File: config.mk
export PLATFORM = ihp-sg13g2
export DESIGN_NAME = log_bank_sequencer
export DESIGN_NICKNAME = d
export VERILOG_FILES = /design/src/rtl/log_bank_sequencer.sv
export SDC_FILE = /design/constraint.sdc
export NUM_CORES = 1
export LEC_CHECK = 0
export BUFFER_PORTS_ARGS = -buffer_cell sg13g2_buf_4
export CAP_MARGIN = 20
export CORE_AREA = 22 22 184 187
export CTS_CLUSTER_SIZE = 8
export DETAILED_ROUTE_END_ITERATION = 12
export DIE_AREA = 0 0 206 209
export GPL_TIMING_DRIVEN = 1
export PLACE_DENSITY_LB_ADDON = 0.2
export SYNTH_ARGS = -nofsm -noshare
export SYNTH_HDL_FRONTEND = slang
export SYNTH_SLANG_ARGS = --single-unit
File: constraint.sdc
create_clock -name clk -period 3.15 [get_ports clk]
set_input_delay 0.63 -clock clk [delete_from_list [all_inputs] [get_ports clk]]
set_output_delay 0.63 -clock clk [all_outputs]
set_load 0.05 [all_outputs]
File: src/rtl/log_bank_sequencer.sv
// log_bank_sequencer: walks NUM_BANDS filterbank energies through an external
// log2 unit and writes the results to a result buffer in ascending order.
// Zero energies bypass the log unit; a stalled conversion aborts the frame.
module log_bank_sequencer #(
    parameter int unsigned NUM_BANDS = 24,
    parameter int unsigned TIMEOUT   = 64
) (
    input  logic        clk,
    input  logic        rst_n,
    input  logic        go,
    output logic        busy,
    output logic        done,
    output logic        err,
    output logic        en_rd,
    output logic [4:0]  en_rd_addr,
    input  logic [63:0] en_rd_data,
    output logic        log_start,
    output logic [63:0] log_indata,
    input  logic [20:0] log_outdata,
    input  logic        log_dv,
    output logic        res_wr,
    output logic [4:0]  res_addr,
    output logic [20:0] res_data
);

    localparam int unsigned IDX_W  = 5;
    localparam int unsigned EN_W   = 64;
    localparam int unsigned RES_W  = 21;
    localparam int unsigned CNT_W  = $clog2(TIMEOUT + 1);

    localparam logic [IDX_W-1:0] LAST_IDX     = IDX_W'(NUM_BANDS - 1);
    localparam logic [CNT_W-1:0] TIMEOUT_LAST = CNT_W'(TIMEOUT - 1);

    typedef enum logic [2:0] {
        S_IDLE    = 3'd0,
        S_READ    = 3'd1,
        S_CAPTURE = 3'd2,
        S_CONVERT = 3'd3,
        S_WRITE   = 3'd4,
        S_FINISH  = 3'd5
    } state_t;

    state_t             r_state;
    logic [IDX_W-1:0]   r_idx;
    logic [CNT_W-1:0]   r_cnt;
    logic               r_busy;
    logic               r_done;
    logic               r_err;
    logic               r_en_rd;
    logic [IDX_W-1:0]   r_en_rd_addr;
    logic               r_log_start;
    logic [EN_W-1:0]    r_log_indata;
    logic               r_res_wr;
    logic [IDX_W-1:0]   r_res_addr;
    logic [RES_W-1:0]   r_res_data;

    state_t             w_state_nxt;
    logic [IDX_W-1:0]   w_idx_nxt;
    logic [CNT_W-1:0]   w_cnt_nxt;
    logic               w_busy_nxt;
    logic               w_done_nxt;
    logic               w_err_nxt;
    logic               w_en_rd_nxt;
    logic [IDX_W-1:0]   w_en_rd_addr_nxt;
    logic               w_log_start_nxt;
    logic [EN_W-1:0]    w_log_indata_nxt;
    logic               w_res_wr_nxt;
    logic [IDX_W-1:0]   w_res_addr_nxt;
    logic [RES_W-1:0]   w_res_data_nxt;

    // State and registered outputs; synchronous active-low reset clears everything
    always_ff @(posedge clk) begin
        if (!rst_n) begin
            r_state      <= S_IDLE;
            r_idx        <= '0;
            r_cnt        <= '0;
            r_busy       <= 1'b0;
            r_done       <= 1'b0;
            r_err        <= 1'b0;
            r_en_rd      <= 1'b0;
            r_en_rd_addr <= '0;
            r_log_start  <= 1'b0;
            r_log_indata <= '0;
            r_res_wr     <= 1'b0;
            r_res_addr   <= '0;
            r_res_data   <= '0;
        end else begin
            r_state      <= w_state_nxt;
            r_idx        <= w_idx_nxt;
            r_cnt        <= w_cnt_nxt;
            r_busy       <= w_busy_nxt;
            r_done       <= w_done_nxt;
            r_err        <= w_err_nxt;
            r_en_rd      <= w_en_rd_nxt;
            r_en_rd_addr <= w_en_rd_addr_nxt;
            r_log_start  <= w_log_start_nxt;
            r_log_indata <= w_log_indata_nxt;
            r_res_wr     <= w_res_wr_nxt;
            r_res_addr   <= w_res_addr_nxt;
            r_res_data   <= w_res_data_nxt;
        end
    end

    // Next state and next output values; strobes default low, held values default to current
    always_comb begin
        w_state_nxt      = r_state;
        w_idx_nxt        = r_idx;
        w_cnt_nxt        = r_cnt;
        w_busy_nxt       = r_busy;
        w_done_nxt       = 1'b0;
        w_err_nxt        = r_err;
        w_en_rd_nxt      = 1'b0;
        w_en_rd_addr_nxt = r_en_rd_addr;
        w_log_start_nxt  = r_log_start;
        w_log_indata_nxt = r_log_indata;
        w_res_wr_nxt     = 1'b0;
        w_res_addr_nxt   = r_res_addr;
        w_res_data_nxt   = r_res_data;

        case (r_state)
            S_IDLE: begin
                if (go) begin
                    w_state_nxt      = S_READ;
                    w_idx_nxt        = '0;
                    w_err_nxt        = 1'b0;
                    w_busy_nxt       = 1'b1;
                    w_en_rd_nxt      = 1'b1;
                    w_en_rd_addr_nxt = '0;
                end
            end
            S_READ: begin
                w_state_nxt = S_CAPTURE;
            end
            S_CAPTURE: begin
                if (en_rd_data != '0) begin
                    w_state_nxt      = S_CONVERT;
                    w_cnt_nxt        = '0;
                    w_log_start_nxt  = 1'b1;
                    w_log_indata_nxt = en_rd_data;
                end else begin
                    // log of zero is undefined; write 0 without touching the log unit
                    w_state_nxt    = S_WRITE;
                    w_res_wr_nxt   = 1'b1;
                    w_res_addr_nxt = r_idx;
                    w_res_data_nxt = '0;
                end
            end
            S_CONVERT: begin
                if (log_dv) begin
                    w_state_nxt     = S_WRITE;
                    w_log_start_nxt = 1'b0;
                    w_res_wr_nxt    = 1'b1;
                    w_res_addr_nxt  = r_idx;
                    w_res_data_nxt  = log_outdata;
                end else if (r_cnt == TIMEOUT_LAST) begin
                    w_state_nxt     = S_FINISH;
                    w_log_start_nxt = 1'b0;
                    w_err_nxt       = 1'b1;
                    w_done_nxt      = 1'b1;
                end else begin
                    w_cnt_nxt = r_cnt + CNT_W'(1);
                end
            end
            S_WRITE: begin
                if (r_idx == LAST_IDX) begin
                    w_state_nxt = S_FINISH;
                    w_done_nxt  = 1'b1;
                end else begin
                    w_state_nxt      = S_READ;
                    w_idx_nxt        = r_idx + IDX_W'(1);
                    w_en_rd_nxt      = 1'b1;
                    w_en_rd_addr_nxt = r_idx + IDX_W'(1);
                end
            end
            S_FINISH: begin
                w_state_nxt = S_IDLE;
                w_busy_nxt  = 1'b0;
            end
            default: begin
                w_state_nxt = S_IDLE;
                w_busy_nxt  = 1'b0;
            end
        endcase
    end

    assign busy       = r_busy;
    assign done       = r_done;
    assign err        = r_err;
    assign en_rd      = r_en_rd;
    assign en_rd_addr = r_en_rd_addr;
    assign log_start  = r_log_start;
    assign log_indata = r_log_indata;
    assign res_wr     = r_res_wr;
    assign res_addr   = r_res_addr;
    assign res_data   = r_res_data;

endmodule

==> flow_metrics.tcl, run 1 <==
set metrics [dict create \
    outcome "finished, violations left" \
    violations "fanout limit" \
    slowest_stage "nor4_1" \
    r2r_end "log_indata[42]$_SDFFE_PN0P_" \
    synth_top_cell_area_share_pct 54.0 \
    power_mw 3.52 \
    critPathLaunchType "input pin" \
    num_vias 5129 \
    grt_max_degree 17 \
    diodes 0 \
    relSlewSlack_pct 82.8 \
    finalWorstSetupSlack_ns 1.03 \
    cts_max_level 4 \
    peakVddDrop_v 0.00269 \
    regToRegSetupSlack_ns 1.47 \
    synth_largest_area_cell "dfrbpq_1" \
    ys_seq_area_share_pct 54.0 \
    slew_viol_final 0 \
    finalInstanceArea_um2 14200 \
    endpoint_kind "flip-flop" \
    area_growth_pct 41.1 \
    finalHoldViolCount 0 \
    finalNetCount 1004 \
    period_share_pct 67.2 \
    crit_buf_inv 3 \
    rsz0062_at_grt "false" \
    syn_area_um2 10100 \
    synth_area_leaders "dfrbpq_1, a21oi_1, o21ai_1" \
    wl_metal4_um 466 \
    die_area_um2 43100 \
    post_drt_wl_per_cell_um 27.7 \
    max_stage_delay_ns 0.38 \
    grt_pass1_wl_mm 38.5 \
    post-route-drc-count 0 \
    fin_tns_setup_ns 0 \
    wl_metal3_mm 11.1 \
    track_usage_pct 7.86 \
    synth_area_per_cell_um2 17.4 \
    cts.path.max_buffers 2 \
    cp.required_ns 3.32 \
    r2r_start "r_state[0]$_SDFFE_PN0P_" \
    cts_sinks 111 \
    cts_setup_buffers 0 \
    vias_per_cell 5.61 \
    pre_cts_ws_ns 0.643 \
    crit_type "input pin to flip-flop" \
    cap_viol_max_count 0 \
    cp_common_cell "buf_4" \
    tap-cell-count 0 \
    synth_seq_cells 111 \
    path_max_fanout 8 \
    skew_ns 0.00369 \
    ys_types 34 \
    cts_tree "built" \
    numCtsBuffers 17 \
    mostFrequentLayoutCell "buf_4" \
    drive_above_1_share_pct 24.7 \
    crit_arrival_ns 2.28 \
    drtPass1Iterations 4 \
    path_cells "buf_4, nor4_1, nand4_1, nor4_2, buf_4, buf_1, o21ai_1, a21oi_1" \
    min_path_cells 2 \
    die_x_um 206 \
    holdPathEnd "log_start$_SDFFE_PN0P_" \
    postSynthCellCount 580 \
    holdWs_ns 0.307 \
    grt_pass1_vias 5448 \
    drv_fanout 1 \
    drt-total-wl_mm 25.4 \
    fmax_ghz 0.472 \
    hp-class "flip-flop to flip-flop" \
    setup_viol 0 \
    placementRows 43 \
    yosysWarnings 1 \
    ant_nets 0 \
    hp-start "log_start$_SDFFE_PN0P_" \
    drt_iter0_drc 208 \
    powerDensity_nw_per_um2 247 \
    fillers 1492 \
    hold_buffers 0 \
    clock_latency_ns 0.30 \
    fin_crit_ns 2.12 \
    rr_worst_depth 10 \
    post_cts_resized 0 \
    crit_family "simple AND/OR/NAND/NOR gates" \
    cts-root-buf "buf_8" \
    dpl_cell_area_um2 13500 \
    antenna_found_initial 0 \
    die_h_um 209 \
    total_leakage_power_nw 848 \
    layout_common_cells "buf_4, dfrbpq_1, tiehi, a21oi_1, o21ai_1" \
    cts.clk_slew.worst_paths_ns 0.03 \
    gp_congestion 0.562 \
    initial_core_util_pct 38.3 \
    portBuffers 189 \
    worst_pin_slew_ns 0.431 \
    dp_hpwl_mm 21.3 \
    core_area_um2 26300 \
    wl_metal2_mm 13.8 \
    synth_ff_type "dfrbpq_1" \
    ioPinCount 190 \
    overflow 0 \
]
[cell usage after synthesis, types with 2 or more instances]
cell type  count
o21ai_1       95
nand4_1        6
nor2b_1       21
a221oi_1       3
nand3_1       68
buf_8         12
a21oi_1       98
nand3b_1       3
nor4_1         9
nor4_2        12
inv_1         10
buf_2         17
a21o_1         2
nand2b_1       3
nand2_1       31
dfrbpq_1     111
buf_4          5
nor2_1        11
nor3_1         8
mux2_1         5
xnor2_1        2
a22oi_1        3
buf_1         24
or2_1          2
and2_1        10
[cells by family after synthesis]
family | share of synthesized area [%]
AOI/OAI and AO/OA | 18.7
xor gates and xnor gates | 0.288
buffers and inverters | 7.88
DFF | 54.0
muxes | 0.900
other | 0.0720
and+or+nand+nor | 18.2
[layer usage]
metal	part of all wire (%)	GRT usage, %
Metal2	54	19.7
Metal3	44	12.4
Metal4	1.8	0.0707
Metal5	0	0
[report_power, final]
| part | switching, mW | internal (mW) |
|---|---|---|
| Combinational | 0.223 | 0.142 |
| Sequential | 0.0228 | 1.98 |
| Clock | 0.391 | 0.761 |
| Total | 0.637 | 2.88 |
[area by class of cell]
class	count	area [um2]	share of cell area, %
sequential	111	5440	38.2
multi-input combinational	398	3840	27.0
timing repair buffer	265	3320	23.3
tie	111	806	5.66
clock buffer	17	749	5.27
inverter	11	65.3	0.459
clock inverter	1	5.44	0.0383
[tightest hold or removal path, delay by kind of cell (launching register included)]
kind,cells,cell delay (ns)
buffers and inverters,1,0.03
DFF,1,0.18
AOI/OAI and AO/OA,1,0.06
[per-stage QoR]
| step | instances | utilization, % |
|---|---|---|
| global placement | 896 | 51.2 |
| CTS | 914 | 54.1 |
| global route | 914 | 54.1 |
| detailed placement | 896 | 51.2 |
| floorplan | 690 | - |
| finish | 914 | 54.1 |
[how the worst max path moves through the flow]
| stage | from | endpoint | slack [ns] | cells past startpoint |
|---|---|---|---|---|
| final | en_rd_data[1] | log_indata[16]$_SDFFE_PN0P_ | 1.03 | 8 |
| after detailed placement | en_rd_data[4] | log_indata[40]$_SDFFE_PN0P_ | 0.64 | 8 |
| after global routing | en_rd_data[4] | log_indata[17]$_SDFFE_PN0P_ | 0.79 | 8 |
| after CTS | en_rd_data[4] | log_indata[40]$_SDFFE_PN0P_ | 0.97 | 8 |
| after floorplan | en_rd_data[43] | res_addr[3]$_SDFFE_PN0P_ | 1.46 | 7 |
| after global placement | en_rd_data[4] | log_indata[29]$_SDFFE_PN0P_ | 0.64 | 8 |
[state kept, by name (all words and copies together) (netlist names)]
register and cells:
done 1, r_state 3, res_wr 1, r_cnt 7, res_data 21, en_rd_addr 5
res_addr 5, busy 1, log_start 1, err 1, en_rd 1, log_indata 64
(Power assumes the default switching activity.)
==> inputs of run 2 (changes only) <==
- ABC_AREA: default -> 1
- CORE_AREA: 22 22 184 187 -> 22 22 180 183
- DIE_AREA: 0 0 206 209 -> 0 0 202 205
- clock period: 3.15 -> 2 ns (I/O delays scaled with it)
==> run 2 against run 1 <==
The flow still finishes with violations (fanout limit). Die area down 3.8%. Worst hold slack worse by 0.032 ns. Combinational power rose to 3.9 times the previous value. Setup slack worse by 0.62 ns. Register-to-register slack worse by 1.0 ns. Final cell count is 2.8% higher.
==> flow_metrics.tcl, run 2 <==
set metrics [dict create \
    outcome "finished, violations left" \
    violations "fanout limit" \
    diodes 0 \
    overflow 0 \
    critPathLaunch "en_rd_data[3]" \
    antenna_found_initial 0 \
    holdWs_ns 0.275 \
    num_vias 4671 \
    ys_seq_area_share_pct 57.1 \
    numCtsBuffers 17 \
    finalWorstSetupSlack_ns 0.414 \
    postSynthCellCount 601 \
    crit_arrival_ns 1.75 \
    synth_area_per_cell_um2 15.8 \
    die_h_um 205 \
    relSlewSlack_pct 87.6 \
    clock_latency_ns 0.30 \
    syn_area_um2 9520 \
    endpoint_kind "flip-flop" \
    synth_seq_cells 111 \
    grt_pass1_wl_mm 34.3 \
    cp.required_ns 2.17 \
    initial_core_util_pct 38.0 \
    post_drt_wl_per_cell_um 23.5 \
    drive_above_1_share_pct 25.7 \
    cts_setup_buffers 0 \
    rsz0062_at_grt "false" \
    area_growth_pct 45.4 \
    portBuffers 189 \
    mostFrequentLayoutCell "buf_4" \
    cts-root-buf "buf_8" \
    vias_per_cell 4.97 \
    total_leakage_power_nw 786 \
    post-route-drc-count 0 \
    yosysWarnings 1 \
    post_cts_resized 0 \
    dp_hpwl_mm 18.8 \
    finalNetCount 1030 \
    drt_iter0_drc 177 \
    powerDensity_nw_per_um2 488 \
    synth.most_common_cell "dfrbpq_1" \
    synth_common_cells "dfrbpq_1, o21ai_1, inv_1" \
    synth_area_leaders "dfrbpq_1, o21ai_1, a21oi_1" \
    cts_sinks 111 \
    gp_congestion 0.580 \
    worst_pin_slew_ns 0.310 \
    drv_fanout 1 \
    cts.clk_slew.worst_paths_ns 0.03 \
    skew_ns 0.00234 \
    rr_worst_depth 9 \
    cts_tree "built" \
    placementRows 42 \
    grt_max_degree 17 \
    cts_max_level 4 \
    endpoint "res_data[16]$_SDFFE_PN0P_" \
    crit_type "input pin to flip-flop" \
    period_share_pct 79.3 \
    drt-total-wl_mm 22.1 \
    ys_types 26 \
    finalHoldViolCount 0 \
    synth_ff_type "dfrbpq_1" \
    ioPinCount 190 \
    r2r_start "r_state[1]$_SDFFE_PN0P_" \
    slew_viol_final 0 \
    grt_pass1_vias 4942 \
    ant_nets 0 \
    cts.path.max_buffers 2 \
    cap_viol_max_count 0 \
    peakVddDrop_v 0.00593 \
    core_area_um2 25100 \
    drtPass1Iterations 4 \
    hp-class "input pin to flip-flop" \
    track_usage_pct 7.41 \
    die_x_um 202 \
    synth_largest_area_cell "dfrbpq_1" \
    synth_top_cell_area_share_pct 57.1 \
    largest_register_ffs 64 \
    pre_cts_ws_ns 0.0248 \
    hold_buffers 0 \
    die_area_um2 41400 \
    fin_crit_ns 1.59 \
    layout_common_cells "buf_4, dfrbpq_1, tiehi, o21ai_1, inv_1" \
    setup_viol 0 \
    tap-cell-count 0 \
    fmax_ghz 0.630 \
    path_max_fanout 8 \
    r2r_end "res_data[16]$_SDFFE_PN0P_" \
    regToRegSetupSlack_ns 0.45 \
    critPathLaunchType "input pin" \
    fin_tns_setup_ns 0 \
]
run 2: critical path, cell delays in order:
cell and delay [ns]:
buf_4 0.06, nor2_1 0.07, nand2_1 0.07, nor2_1 0.13, nand2_1 0.09, nor2_2 0.08
nand3_1 0.26, nand2_2 0.14, nand2_2 0.15, buf_1 0.19, o21ai_1 0.12
run 2: final cells by class:
type,count,area (um2)
fillers,1452,11200
flip-flops and latches,111,5440
repair buffers,248,3200
multi-input cells,365,3180
tie cells,111,806
clock buffers,17,749
inverters,87,479
clock inverters,1,5.44
run 2: stage by stage:
stage | util, % | power [mW] | instances | cell area (um2)
final | 55.2 | 6.75 | 940 | 13800
after global routing | 55.2 | 7.03 | 940 | 13800
after CTS | 55.2 | 6.82 | 940 | 13800
after detailed placement | 52.2 | 4.99 | 922 | 13100
after global placement | 52.2 | 4.98 | 922 | 13100
after floorplan | - | 4.42 | 711 | 10300
run 2: power breakdown:
group | internal (mW) | total (mW) | switching, mW
registers | 3.41 | 3.51 | 0.101
clock network | 1.20 | 1.80 | 0.605
logic | 0.525 | 1.44 | 0.912
total | 5.13 | 6.75 | 1.62
run 2: how the worst min path moves through the flow:
stage,from,endpoint,slack (ns),cells past startpoint
2_1_floorplan,r_cnt[3]$_SDFFE_PN0P_,r_cnt[3]$_SDFFE_PN0P_,0.28,2
3_3_place_gp,log_indata[18]$_SDFFE_PN0P_,log_indata[18]$_SDFFE_PN0P_,0.28,2
3_5_place_dp,log_indata[30]$_SDFFE_PN0P_,log_indata[30]$_SDFFE_PN0P_,0.28,2
4_1_cts,log_outdata[1],res_data[1]$_SDFFE_PN0P_,0.25,3
5_1_grt,log_outdata[6],res_data[6]$_SDFFE_PN0P_,0.25,3
6_report,log_outdata[1],res_data[1]$_SDFFE_PN0P_,0.27,3
run 2: cell families (layout without fill, tap and decap cells):
logic type,count (synthesis),after routing,synth area share [%]
and+or+nand+nor,193,193,16.8
AOI/OAI and AO/OA,172,172,16.5
buffers and inverters,124,353,9.47
DFF,111,111,57.1
other,1,111,0.0762
run 2: layer usage:
| layer | wire length (um) | global-route usage, % |
|---|---|---|
| Metal2 | 12000 | 18.4 |
| Metal3 | 10000 | 12.0 |
| Metal4 | 88 | 0 |
| Metal5 | 0 | 0 |
